===== src/rtl/pattern_gen_param.sv =====
`default_nettype none
// ============================================================================
//  Module      : pattern_gen_param
//  Description : Builds a WIDTH-bit mask with N ones spread evenly over the
//                first M positions, one position per cycle (Bresenham).
//  Revision    : 1.0 - initial release
// ============================================================================
module pattern_gen_param #(
    parameter int WIDTH = 16,
    parameter int CNT_W = $clog2(WIDTH + 1)
) (
    input  logic             clk,
    input  logic             rst,
    input  logic             start,
    input  logic             abort,
    input  logic [CNT_W-1:0] m,
    input  logic [CNT_W-1:0] n,
    input  logic             lsb_first,
    output logic [WIDTH-1:0] pattern,
    output logic             busy,
    output logic             done,
    output logic             valid,
    output logic [CNT_W-1:0] ones_cnt
);

    localparam logic [1:0]       c_IDLE  = 2'd0;
    localparam logic [1:0]       c_RUN   = 2'd1;
    localparam logic [1:0]       c_DONE  = 2'd2;
    localparam logic [CNT_W-1:0] c_WIDTH = CNT_W'(WIDTH);
    localparam logic [CNT_W-1:0] c_LAST  = CNT_W'(WIDTH - 1);
    localparam logic [CNT_W-1:0] c_ONE   = CNT_W'(1);

    logic [1:0]       r_state;
    logic [CNT_W-1:0] r_me;
    logic [CNT_W-1:0] r_ne;
    logic             r_lsb;
    logic [CNT_W-1:0] r_acc;
    logic [CNT_W-1:0] r_k;
    logic [WIDTH-1:0] r_pattern;
    logic             r_busy;
    logic             r_done;
    logic             r_valid;
    logic [CNT_W-1:0] r_cnt;

    logic [CNT_W-1:0] w_me;
    logic [WIDTH-1:0] w_fill;
    logic [CNT_W:0]   w_sum;
    logic             w_wrap;
    logic             w_hit;
    logic [CNT_W-1:0] w_acc_nxt;
    logic [CNT_W-1:0] w_pos;
    logic [WIDTH-1:0] w_bit;
    logic             w_last;

    assign w_me   = (m > c_WIDTH) ? c_WIDTH : m;
    // Shifting by the full width yields zero, so Me==WIDTH fills every bit.
    assign w_fill = lsb_first ? ~({WIDTH{1'b1}} << w_me) : ~({WIDTH{1'b1}} >> w_me);

    assign w_sum     = {1'b0, r_acc} + {1'b0, r_ne};
    assign w_wrap    = (w_sum >= {1'b0, r_me});
    assign w_hit     = (r_acc == '0) || (w_sum > {1'b0, r_me});
    assign w_acc_nxt = w_wrap ? CNT_W'(w_sum - {1'b0, r_me}) : CNT_W'(w_sum);
    assign w_pos     = r_lsb ? r_k : (c_LAST - r_k);
    assign w_bit     = {{(WIDTH-1){1'b0}}, 1'b1} << w_pos;
    assign w_last    = (r_k == (r_me - c_ONE));

    always_ff @(posedge clk) begin
        if (rst || abort) begin
            r_state   <= c_IDLE;
            r_me      <= '0;
            r_ne      <= '0;
            r_lsb     <= 1'b0;
            r_acc     <= '0;
            r_k       <= '0;
            r_pattern <= '0;
            r_busy    <= 1'b0;
            r_done    <= 1'b0;
            r_valid   <= 1'b0;
            r_cnt     <= '0;
        end else begin
            case (r_state)
                c_IDLE, c_DONE: begin
                    r_done <= 1'b0;
                    if (start) begin
                        r_me  <= w_me;
                        r_ne  <= n;
                        r_lsb <= lsb_first;
                        r_acc <= '0;
                        r_k   <= '0;
                        if ((w_me == '0) || (n == '0)) begin
                            r_pattern <= '0;
                            r_cnt     <= '0;
                            r_state   <= c_DONE;
                            r_done    <= 1'b1;
                            r_valid   <= 1'b1;
                        end else if (n >= w_me) begin
                            r_pattern <= w_fill;
                            r_cnt     <= w_me;
                            r_state   <= c_DONE;
                            r_done    <= 1'b1;
                            r_valid   <= 1'b1;
                        end else begin
                            r_pattern <= '0;
                            r_cnt     <= '0;
                            r_state   <= c_RUN;
                            r_busy    <= 1'b1;
                            r_valid   <= 1'b0;
                        end
                    end else begin
                        r_state <= c_IDLE;
                    end
                end
                c_RUN: begin
                    if (w_hit) begin
                        r_pattern <= r_pattern | w_bit;
                    end
                    r_acc <= w_acc_nxt;
                    r_cnt <= r_cnt + {{(CNT_W-1){1'b0}}, w_hit};
                    r_k   <= r_k + c_ONE;
                    if (w_last) begin
                        r_state <= c_DONE;
                        r_busy  <= 1'b0;
                        r_done  <= 1'b1;
                        r_valid <= 1'b1;
                    end
                end
                default: begin
                    r_state <= c_IDLE;
                    r_busy  <= 1'b0;
                    r_done  <= 1'b0;
                end
            endcase
        end
    end

    assign pattern  = r_pattern;
    assign busy     = r_busy;
    assign done     = r_done;
    assign valid    = r_valid;
    assign ones_cnt = r_cnt;

endmodule
`default_nettype wire

===== config.mk =====
export PLATFORM = ihp-sg13g2
export DESIGN_NAME = pattern_gen_param
export DESIGN_NICKNAME = d
export VERILOG_FILES = /design/src/rtl/pattern_gen_param.sv
export SDC_FILE = /design/constraint.sdc
export NUM_CORES = 1
export LEC_CHECK = 0
export ABC_AREA = 0
export BUFFER_PORTS_ARGS = -buffer_cell sg13g2_buf_1
export CAP_MARGIN = 5
export CORE_UTILIZATION = 50
export CTS_CLUSTER_DIAMETER = 40
export DETAILED_ROUTE_END_ITERATION = 16
export GPL_TIMING_DRIVEN = 0
export PLACE_DENSITY = 0.73
export SYNTH_ARGS = -nofsm -noshare
export SYNTH_HDL_FRONTEND = slang
export SYNTH_SLANG_ARGS = --single-unit

===== constraint.sdc =====
create_clock -name clk -period 1.95 [get_ports clk]
set_input_delay 0.0975 -clock clk [delete_from_list [all_inputs] [get_ports clk]]
set_output_delay 0.0975 -clock clk [all_outputs]
set_load 0.005 [all_outputs]

=== Word-level counts from Yosys, hierarchy flattened ===
Cells that the tools add are included.

* Reductions and logical operators: 14
* Shift operators: 3
* Bitwise logic cells: 3
* Magnitude comparators: 4
* Multiplexer cells: 33
* $add $sub $neg: 6
* Equality and inequality tests: 8

{| class="wikitable"
|+ Operator list
! cell !! count
|-
| $mux W16 || 5
|-
| $mux W5 || 7
|-
| $not A16 Y16 || 2
|-
| $pmux W16 S2 || 1
|-
| $pmux W5 S2 || 3
|-
| $or A16 B16 Y16 || 1
|-
| $shl A1 B5 Y16 const A || 1
|-
| $shl A16 B5 Y16 const A || 1
|-
| $shr A16 B5 Y16 const A || 1
|-
| $logic_not A5 Y1 || 3
|-
| $ne A2 B2 Y1 const B || 5
|-
| $mux W1 || 9
|-
| $mux W2 || 4
|-
| $add A5 B5 Y6 || 1
|-
| $ge A6 B5 Y1 || 1
|-
| $gt A6 B5 Y1 || 1
|-
| $pmux W1 S2 || 3
|-
| $reduce_and A3 Y1 || 2
|-
| $add A5 B1 Y5 || 1
|-
| $add A5 B1 Y5 const B || 1
|-
| $eq A5 B5 Y1 || 1
|-
| $ge A5 B5 Y1 || 1
|-
| $gt A5 B5 Y1 const B || 1
|-
| $sub A4 B5 Y5 const A || 1
|-
| other kinds (11) || 14
|}

* Flip-flop bits (word level): 47
* Word-level logic and storage cells: 82

=== Depth between registers and ports, before layout ===
Gate-level depths: netlist of run 1.

* Depth in word-level cells: 9
* Depth in mapped cells: 14
* Gate-level depth less buffers: 11

=== Worst setup path before layout of run 1 ===
No wires, ideal clock.

* Kind: flip-flop to flip-flop
* Start point: register r_acc[1]
* End point: register r_acc[1]
* Arrival time: 1772 ps
* Period minus slack after synthesis: 1894 ps
* Slack: 56 ps
* Buffers on the path: 2
* Stages on the path, launching flop included: 14
* Cells stage by stage: dfrbpq_1 -> buf_16 -> xnor2_1 -> nand3_1 -> and4_1 -> a221oi_1 -> a21oi_2 -> o21ai_1 -> a221oi_1 -> buf_4 -> a221oi_1 -> and4_1 -> nor3_2 -> a21oi_2

* Longest elaborated chain between the ends: 4
* Elaborated cells on any way between the ends: 5
* Those cells by class: add/sub (2); order compare (1); mux (2)

{| class="wikitable"
|+ Ends and longest elaborated chain
! item !! RTL line !! text
|-
| start, declared || 37 || <nowiki>logic [CNT_W-1:0] r_acc;</nowiki>
|-
| start signal, assigned || 117 || <nowiki>r_acc <= w_acc_nxt;</nowiki>
|-
| $add A5 B5 Y6 * || 59 || <nowiki>assign w_sum = {1'b0, r_acc} + {1'b0, r_ne};</nowiki>
|-
| $sub A5 B5 Y5 / $ge A6 B5 Y1 (equally long branches) || 62, 60 ||
|-
| $mux W5 * || 62 || <nowiki>assign w_acc_nxt = w_wrap ? CNT_W'(w_sum - {1'b0, r_me}) : CNT_W'(w_sum);</nowiki>
|-
| $pmux W5 S2 * || 81 || <nowiki>case (r_state)</nowiki>
|}

Mark *: on every way between the ends. The rest lies on a longest branch, timed or not.
A chain may end at the register's enable or synchronous reset.

=== Worst setup path in the final report of run 1 ===
* Start point: register r_ne[1]
* End point: register r_pattern[6], in the netlist pattern[6]

* Longest elaborated chain between the ends: 5

{| class="wikitable"
|+ Ends and longest elaborated chain
! item !! RTL line !! text
|-
| start, declared || 35 || <nowiki>logic [CNT_W-1:0] r_ne;</nowiki>
|-
| start signal, assigned || 86 || <nowiki>r_ne <= n;</nowiki>
|-
| $add A5 B5 Y6 || 59 ||
|-
| $gt A6 B5 Y1 || 61 || <nowiki>assign w_hit = (r_acc == '0) || (w_sum > {1'b0, r_me});</nowiki>
|-
| $logic_or A1 B1 Y1 || 61 ||
|-
| $ne A2 B2 Y1 (no line) || - ||
|-
| $reduce_and A3 Y1 (no line) || - ||
|-
| end signal, assigned || 97 || <nowiki>r_pattern <= w_fill;</nowiki>
|-
| end signal, assigned || 115 || <nowiki>r_pattern <= r_pattern | w_bit;</nowiki>
|-
| end, declared || 39 || <nowiki>logic [WIDTH-1:0] r_pattern;</nowiki>
|}

No other way between the ends.

==> impl_metrics.toml, run 1 <==
[drt]
dr_total_vias = 4132
drc_errors = 0
wl_per_cell_um = 25.10
viasPerCell = 6.337
postRouteAntennaNets = 0
drt-initial-drc-count = 478
dr.pass1.iters = 4
wl_um = 16360

[global_route]
antenna_found_initial = 0
grt_max_degree = 9
grt_pass1_wl_um = 25030
grt_usage_pct = 9.878
grt_pass1_vias = 3900
grt-ovfl-total = 0

[placement]
gp_congestion = 0.5368
dp.cells = 603
dpl.hpwl_um = 12150
port-buffer-count = 36
dpl-instance-area_um2 = 7347

[sta]
fanout_violations = 0
timing.fmax_mhz = 471.4
setup_ws_ps = -171.4
setup_viol = 25
fin_skew_ps = 10.11
worst_pin_slew_ps = 364.8
fin_crit_ps = 2121
hold_viol_final = 0
drv_slew = 0
slew_headroom_pct = 85.45
fin_crit_sh_pct = 108.8
rsz0062_at_grt = "true"
fin_tns_setup_ps = -2762

[clock_tree]
cts_sinks = 46
root_buffer = "buf_4"
clk_latency_ps = 240
cts.clk_slew.worst_paths_ps = 40
cts_buffers = 9
htreeDepth = 3
clk_path_buf_depth = 2
tritoncts = "built"

[floorplanning]
die_h_um = 149.4
die-area_um2 = 22310
core-area_um2 = 12470
start_util_pct = 52.45
die_w_um = 149.4
pin_count = 39
num_tap_cells = 0
rows = 29

[logic_synthesis]
syn_inst = 492
yosysWarningCount = 1
ys_types = 34
syn_area_um2 = 6541
seq_area_frac_synth_pct = 34.46
ys_seq_elements = 46
synth_area_per_cell_um2 = 13.29

[run_status]
outcome = "finished with violations"
violations = "setup timing"

[worst_hold_path]
min_path_type = "in -> reg"

[power_and_ir_drop]
power_leakage_nw = 310.3
p_per_area_nw_per_um2 = 252.1
peakVddDrop_mv = 4.084

[critical_path]
path_class = "reg -> reg"
startpoint_type = "register"
worstSetupEndpointType = "register"
cp.required_ps = 2050
cp_max_fo = 8
crit_arrival_ps = 2220

[cells_and_area]
layout_common_cells = "buf_1 (119), a21oi_1 (60), o21ai_1 (55), tiehi (46), dfrbpq_1 (45)"
fin_cells = 652
antenna_cells = 0
areaGrowthSynthToFinish_pct = 24.02
drive_above_1_share_pct = 13.04
fillers = 664
fin_nets = 667
layout_commonest_cell = "buf_1"
fin_area_um2 = 8112

[job]
maxCapViolations = 0
==> power by group <==
part	switching [W]	total [W]	internal [W]
Sequential	0.0000115	0.00132	0.00131
Clock	0.000222	0.000395	0.000173
Combinational	0.000197	0.000331	0.000134
==> cell type report <==
| type | count | area (µm²) | share of cell area, % |
|---|---|---|---|
| plain buffers | 47 | 506.2 | 6.240 |
| tie cells | 46 | 333.8 | 4.115 |
| clock inverters | 2 | 10.89 | 0.1342 |
| repair buffers | 105 | 923.5 | 11.38 |
| inverters | 20 | 108.9 | 1.342 |
| clock buffers | 9 | 130.6 | 1.610 |
| flip-flops and latches | 46 | 2255 | 27.80 |
| multi-input cells | 377 | 3843 | 47.37 |
==> layer usage <==
layer   wire length (µm)  share of wire, %  global-route usage, %
Metal2              7735                47                  23.83
Metal3              7388                45                  16.21
Metal4              1225               7.5                 0.3312
Metal5                12             0.073                      0
==> state kept, by name (all words and copies together), names as in the netlist <==
signal    flops
r_acc         5
r_k           5
r_lsb         1
pattern      16
done          1
valid         1
r_state       1
r_me          5
busy          1
r_ne          5
ones_cnt      5
==> path summary, 6_finish.rpt <==
path	from	to	slack (ps)	cells past startpoint
setup / recovery	r_ne[1]	pattern[6]	-170	18
hold / removal	n[0]	r_ne[0]	80	3
setup reg to reg	r_ne[1]	pattern[6]	-170	18
hold reg to reg	pattern[7]	pattern[7]	280	2
==> what timing repair did <==
item	4_1_cts	5_1_grt
setup buffers	24	17
resized for setup	28	37
hold buffers	0	0
endpoints found under the hold margin	0	0
endpoints found under the setup margin	26	26
pin swaps	26	33
==> cells by family after synthesis <==
family                 count (synthesis)  share of synthesized area [%]
AND/OR/NAND/NOR                      184                          25.00
AO/OA/AOI/OAI                        175                          26.37
other                                  1                         0.1110
multiplexers                           2                         0.5549
XOR/XNOR                              16                          3.551
flip-flops                            46                          34.46
buffers and inverters                 68                          9.960
==> synth_stat cells <==
cell	count	area share, %
or3_1	2	0.39
a21o_1	9	1.7
buf_4	12	2.7
nor2b_1	13	1.8
buf_2	2	0.28
buf_1	29	3.2
nand2_1	41	4.5
and2_1	16	2.2
nand3_1	8	1.1
dfrbpq_1	46	34
a21oi_1	75	10
a221oi_1	9	2.0
tiehi	1	0.11
inv_1	20	1.7
nor3_1	25	3.5
nor4_1	4	0.67
a21oi_2	2	0.44
and2_2	1	0.17
nand2b_1	9	1.2
mux2_1	2	0.55
nor3_2	1	0.25
nor2_2	1	0.17
nand3b_1	5	0.97
buf_8	4	1.4
xnor2_1	11	2.4
xor2_1	5	1.1
nor2_1	37	4.1
a22oi_1	25	4.1
o21ai_1	55	7.6
and3_1	8	1.6
buf_16	1	0.69
or2_2	1	0.17
and4_1	6	1.3
or2_1	6	0.83
==> per-stage QoR <==
stage	total power, W	setup WS (ps)	hold WS (ps)	util [%]
after CTS	0.002010	-84.34	78.26	62.27
after global routing	0.002121	-319.7	71.90	65.05
after floorplan	0.001511	56.05	201.4	-
final	0.002045	-171.4	81.28	65.05
after detailed placement	0.001603	-597.7	275.7	58.91
after global placement	0.001581	-180.2	271.7	57.17
==> worst max-delay path, stage by stage (launching register included) <==
cell and delay [ps]:
dfrbpq_1 190, buf_8 80, a22oi_1 90, o21ai_1 200
buf_1 120, nand3_1 120, and3_1 150, buf_1 80
nor3_1 100, a221oi_1 110, nand2b_2 160, buf_1 90
buf_2 70, nor2_2 60, nor2_2 80, buf_8 100
buf_16 80, a21oi_2 70, nor3_2 50
Power figures use the tool's default switching activity.
==> inputs of run 2 (changes only) <==
--- a/config.mk
+++ b/config.mk
@@ -8,11 +8,13 @@
 export ABC_AREA = 0
 export BUFFER_PORTS_ARGS = -buffer_cell sg13g2_buf_1
 export CAP_MARGIN = 5
-export CORE_UTILIZATION = 50
+export CELL_PAD_IN_SITES_DETAIL_PLACEMENT = 1
+export CELL_PAD_IN_SITES_GLOBAL_PLACEMENT = 1
+export CORE_UTILIZATION = 42
 export CTS_CLUSTER_DIAMETER = 40
 export DETAILED_ROUTE_END_ITERATION = 16
 export GPL_TIMING_DRIVEN = 0
-export PLACE_DENSITY = 0.73
+export PLACE_DENSITY_LB_ADDON = 0.1
 export SYNTH_ARGS = -nofsm -noshare
 export SYNTH_HDL_FRONTEND = slang
 export SYNTH_SLANG_ARGS = --single-unit
==> run 2 against run 1 <==
The flow still finishes with violations (setup timing). Core utilization down 11 points. Cell count increased by 0.61%. Register-to-register slack got worse by 60 ps. Highest routed layer unchanged.
==> impl_metrics.toml, run 2 (synthesized netlist as in run 1, its figures left out) <==
[power_and_ir_drop]
switchingPower_w = 0.0004473
comb_power_share_pct = 16.1
peakVddDrop_mv = 4.229
power_leakage_nw = 399.0
p_int_w = 0.001610
p_per_area_nw_per_um2 = 253.4
pwr-share-clk_pct = 19.8
sequentialPowerShare_pct = 64.1
swShare_pct = 21.74

[sta]
slew_headroom_pct = 85.55
fanout_violations = 0
setup_ws_ps = -233.6
fin_crit_ps = 2184
fin_crit_sh_pct = 112.0
fin_skew_ps = 7.749
fin_tns_setup_ps = -3231
setup_viol = 26
hold_viol_final = 0
drv_slew = 0
timing.hold.ws_ps = 78.65
timing.fmax_mhz = 458.0
rsz0062_at_grt = "true"
worst_pin_slew_ps = 362.4

[global_route]
grt_usage_pct = 9.686
grt_max_degree = 9
grt_pass1_wl_um = 28490
grt-ovfl-total = 0
antenna_found_initial = 0
grt_pass1_vias = 4212

[cells_and_area]
layout_common_cells = "buf_1 (119), a21oi_1 (55), o21ai_1 (55), tiehi (46), dfrbpq_1 (45)"
drive_above_1_share_pct = 14.63
layout_commonest_cell = "buf_1"
largest_reg_flops = 16
multi_input_area_um2 = 3854
fin_nets = 671
seq_area_um2 = 2255
areaGrowthSynthToFinish_pct = 24.13
final_util_pct = 53.99
fin_area_um2 = 8119
fillers = 1120
antenna_cells = 0

[clock_tree]
cts_sinks = 46
cts.clk_slew.worst_paths_ps = 50
clk_latency_ps = 240
root_buffer = "buf_4"
tritoncts = "built"
holdBufCountCts = 0
clk_path_buf_depth = 2
cts_buffers = 9
htreeDepth = 3

[worst_hold_path]
hold_end = "busy"
min_from = "start"
hold_path_depth = 3
min_path_type = "in -> reg"

[critical_path]
r2r_start = "r_ne[1]"
critPathSlowestCell = "dfrbpq_1"
crit_arrival_ps = 2300
path_common_cell = "a221oi_1"
reg2reg_depth = 16
r2r_end = "r_acc[1]"
cp.required_ps = 2070
path_class = "reg -> reg"
slowest_delay_ps = 200
cp_max_fo = 5
r2r_setup_slack_ps = -230
worstSetupEndpointType = "register"
path_cells = "buf_8, xnor2_1, buf_2, buf_1, nand3_1, and2_2, a221oi_1, buf_2, a21oi_2, o21ai_1, a221oi_1, buf_4, a221oi_1, a22oi_1, nor3_2, a21oi_2"
startpoint_type = "register"

[placement]
gp_congestion = 0.5095
dpl.hpwl_um = 13680
place_ws_ps = -634.6
dpl-instance-area_um2 = 7347
port-buffer-count = 36

[drt]
metal3_wirelength_um = 8331
postRouteAntennaNets = 0
wl_metal4_um = 948
wl_um = 18280
dr_total_vias = 4021
drt-initial-drc-count = 226
wl_per_cell_um = 27.86
viasPerCell = 6.130
dr.pass1.iters = 4
metal2_length_um = 8977
drc_errors = 0

[run_status]
outcome = "finished with violations"
violations = "setup timing"

[job]
maxCapViolations = 0

[floorplanning]
die_w_um = 159.8
start_util_pct = 43.50
rows = 32
die-area_um2 = 25530
die_h_um = 159.8
pin_count = 39
core-area_um2 = 15040
num_tap_cells = 0
==> run 2: cell type report <==
| cell class | instances | share of cell area [%] |
|---|---|---|
| Multi-Input combinational cell | 377 | 47.46 |
| Sequential cell | 46 | 27.78 |
| Timing Repair Buffer | 109 | 11.33 |
| Buffer | 47 | 6.235 |
| Tie cell | 46 | 4.112 |
| Clock buffer | 9 | 1.609 |
| Inverter | 20 | 1.341 |
| Clock inverter | 2 | 0.1341 |
==> run 2: worst max path at each step <==
stage,startpoint,endpoint,slack (ps),cells after the start
finish,r_ne[1],r_acc[1],-230,16
global route,r_ne[1],r_acc[1],-430,16
CTS,r_acc[1],r_acc[1],-100,15
detailed placement,r_acc[1],pattern[5],-630,15
global placement,r_acc[1],pattern[10],-250,13
floorplan,r_acc[1],r_acc[1],60,13
==> run 2: power groups by stage <==
stage               clock, W  sequential (W)  combinational, W
floorplan                  0         0.00133          0.000178
global placement           0         0.00133          0.000254
detailed placement         0         0.00134          0.000277
CTS                 0.000424         0.00132          0.000307
global route        0.000452         0.00132          0.000368
finish              0.000408         0.00132          0.000331
==> run 2: per-stage QoR <==
step | std cells | total power (W)
6_report | 656 | 0.002058
5_1_grt | 656 | 0.002138
4_1_cts | 650 | 0.002048
3_5_place_dp | 603 | 0.001612
3_3_place_gp | 573 | 0.001588
2_1_floorplan | 537 | 0.001511
==> run 2: timing repair <==
item                       in CTS  in global routing
hold endpoints to repair        0                  0
setup buffers                  38                 11
gates resized for setup        40                 32
setup endpoints to repair      26                 26
pin swaps                      24                 23
==> run 2: per-layer routing <==
layer,vias up,track usage (%),part of all wire [%]
Metal1,2037,-,-
Metal2,1843,23.61,49
Metal3,139,15.98,46
Metal4,2,0.03551,5.2
Metal5,-,0,0.12
==> run 2: critical path, delay by kind of cell (launching register included) <==
kind | cells | cell delay (ps)
XOR/XNOR | 1 | 160
AND/OR/NAND/NOR | 3 | 330
flip-flops | 1 | 200
AO/OA/AOI/OAI | 7 | 840
buffers and inverters | 5 | 520
==> inputs of run 3 (changes only) <==
--- a/config.mk
+++ b/config.mk
@@ -10,7 +10,7 @@
 export CAP_MARGIN = 5
 export CELL_PAD_IN_SITES_DETAIL_PLACEMENT = 1
 export CELL_PAD_IN_SITES_GLOBAL_PLACEMENT = 1
-export CORE_UTILIZATION = 42
+export CORE_UTILIZATION = 47
 export CTS_CLUSTER_DIAMETER = 40
 export DETAILED_ROUTE_END_ITERATION = 16
 export GPL_TIMING_DRIVEN = 0
==> constraint.sdc (replaced) <==
create_clock -name clk -period 2.42 [get_ports clk]
set_input_delay 0.121 -clock clk [delete_from_list [all_inputs] [get_ports clk]]
set_output_delay 0.121 -clock clk [all_outputs]
set_load 0.005 [all_outputs]
==> run 3 against run 2 <==
The run now ends clean. Die area down 8.4%. First-iteration DRC count up 14%. Hold slack better by 26 ps. Via count down 5.7%. Routed wire length down 7.4%. Design area down 6.6%. Register-to-register slack better by 340 ps. Power down 22%. Critical path depth unchanged. Sequential power down 20%.
==> impl_metrics.toml, run 3 (synthesized netlist as in run 1, its figures left out) <==
[run_status]
outcome = "complete, no violations"

[clock_tree]
cts.clk_slew.worst_paths_ps = 50
clk_latency_ps = 230
tritoncts = "built"
clk_path_buf_depth = 2
cts_buffers = 9
root_buffer = "buf_4"
cts_sinks = 46
htreeDepth = 3

[placement]
dpl.hpwl_um = 13820
port-buffer-count = 36
dpl-instance-area_um2 = 7347
gp_congestion = 0.5049
place_ws_ps = -197.0
dp.cells = 603

[drt]
wl_um = 16920
drc_errors = 0
dr.pass1.iters = 5
drt-initial-drc-count = 257
dr_total_vias = 3790
wl_per_cell_um = 27.25
postRouteAntennaNets = 0
viasPerCell = 6.103

[sta]
drv_slew = 0
timing.fmax_mhz = 431.9
setup_viol = 0
slew_headroom_pct = 83.96
fin_crit_sh_pct = 95.68
worst_pin_slew_ps = 402.3
setup_ws_ps = 104.6
hold_viol_final = 0
fanout_violations = 0
timing.hold.ws_ps = 104.4
fin_crit_ps = 2315
fin_skew_ps = 7.748

[cells_and_area]
fin_cells = 621
largest_reg_flops = 16
fin_nets = 636
fin_area_um2 = 7582
layout_commonest_cell = "buf_1"
antenna_cells = 0
drive_above_1_share_pct = 7.246
layout_common_cells = "buf_1 (97), a21oi_1 (75), o21ai_1 (55), tiehi (46), dfrbpq_1 (45)"
fillers = 1023
areaGrowthSynthToFinish_pct = 15.92

[floorplanning]
num_tap_cells = 0
die-area_um2 = 23400
pin_count = 39
rows = 30
start_util_pct = 49.05
die_w_um = 153.0
die_h_um = 153.0
core-area_um2 = 13340

[critical_path]
worstSetupEndpointType = "register"
path_cells = "buf_16, buf_2, xnor2_1, buf_1, nand3_1, and2_2, a221oi_1, buf_2, a21oi_2, o21ai_1, a221oi_1, buf_4, a221oi_1, and4_1, nor3_2, a21oi_2"
cp.required_ps = 2520
critPathSlowestCell = "and4_1"
startpoint_type = "register"
slowest_delay_ps = 220
cp_max_fo = 8
timing.critical_path.buf_inv = 5
path_class = "reg -> reg"
path_common_cell = "a221oi_1"
crit_arrival_ps = 2420
crit_family = "compound AO/OA/AOI/OAI gates"

[power_and_ir_drop]
peakVddDrop_mv = 2.346
p_total_w = 0.001610
p_per_area_nw_per_um2 = 212.3
power_leakage_nw = 317.0

[global_route]
grt_pass1_wl_um = 26750
grt_pass1_vias = 3981
antenna_found_initial = 0
grt-ovfl-total = 0
grt_max_degree = 9
grt_usage_pct = 9.993

[worst_hold_path]
min_path_type = "in -> reg"

[job]
maxCapViolations = 0
[run 3: changes by cell type in the layout (fill, tap and decap cells not counted), sizes merged]
| cell | delta |
|---|---|
| buf | -35 |
[run 3: layout make-up]
cell class	instances	area [µm²]	share of cell area (%)
buffer	48	542.5	7.155
tie	46	333.8	4.403
timing repair buffer	73	544.3	7.179
clock inverter	2	10.89	0.1436
clock buffer	9	130.6	1.723
multi-input combinational	377	3656	48.22
inverter	20	108.9	1.436
sequential	46	2255	29.74
[run 3: worst paths after layout]
check                                  from     endpoint  slack, ps  cells after the start
worst max-delay path               r_acc[1]     r_acc[1]        100                     16
worst min-delay path                  start         busy        100                      3
worst max register to register     r_acc[1]     r_acc[1]        100                     16
worst min register to register  pattern[13]  pattern[13]        280                      2
[run 3: worst register-to-register path, stage delays in order (launching register included)]
cell	delay [ps]
dfrbpq_2	210
buf_16	80
buf_2	120
xnor2_1	190
buf_1	140
nand3_1	120
and2_2	140
a221oi_1	140
buf_2	130
a21oi_2	80
o21ai_1	100
a221oi_1	80
buf_4	110
a221oi_1	210
and4_1	220
nor3_2	50
a21oi_2	60
[run 3: metal layers]
metal / vias up / wire length, µm / track usage [%] / part of all wire [%]
Metal5: - / 30 / 0 / 0.18
Metal4: 3 / 572 / 0.2534 / 3.4
Metal3: 86 / 7821 / 16.27 / 46
Metal2: 1735 / 8497 / 24.42 / 50
Metal1: 1966 / - / - / -
[run 3: what timing repair did]
item                       CTS  global route
hold buffers                 0             0
setup buffers                4             3
setup endpoints to repair    8            21
resized for setup            1             9
pin swaps                    3             2
cloned                       0             0
hold endpoints to repair     0             0
[run 3: metrics by stage]
| step | utilization [%] | setup TNS (ps) |
|---|---|---|
| 3_5_place_dp | 55.09 | -1339 |
| 4_1_cts | 56.39 | 0 |
| 6_report | 56.86 | 0 |
| 2_1_floorplan | - | 0 |
| 5_1_grt | 56.86 | -59.02 |
| 3_3_place_gp | 53.46 | 0 |
[run 3: report_power, final]
part           switching (W)  internal [W]
clock network       0.000179      0.000140
registers         0.00000840       0.00105
logic               0.000146     0.0000835
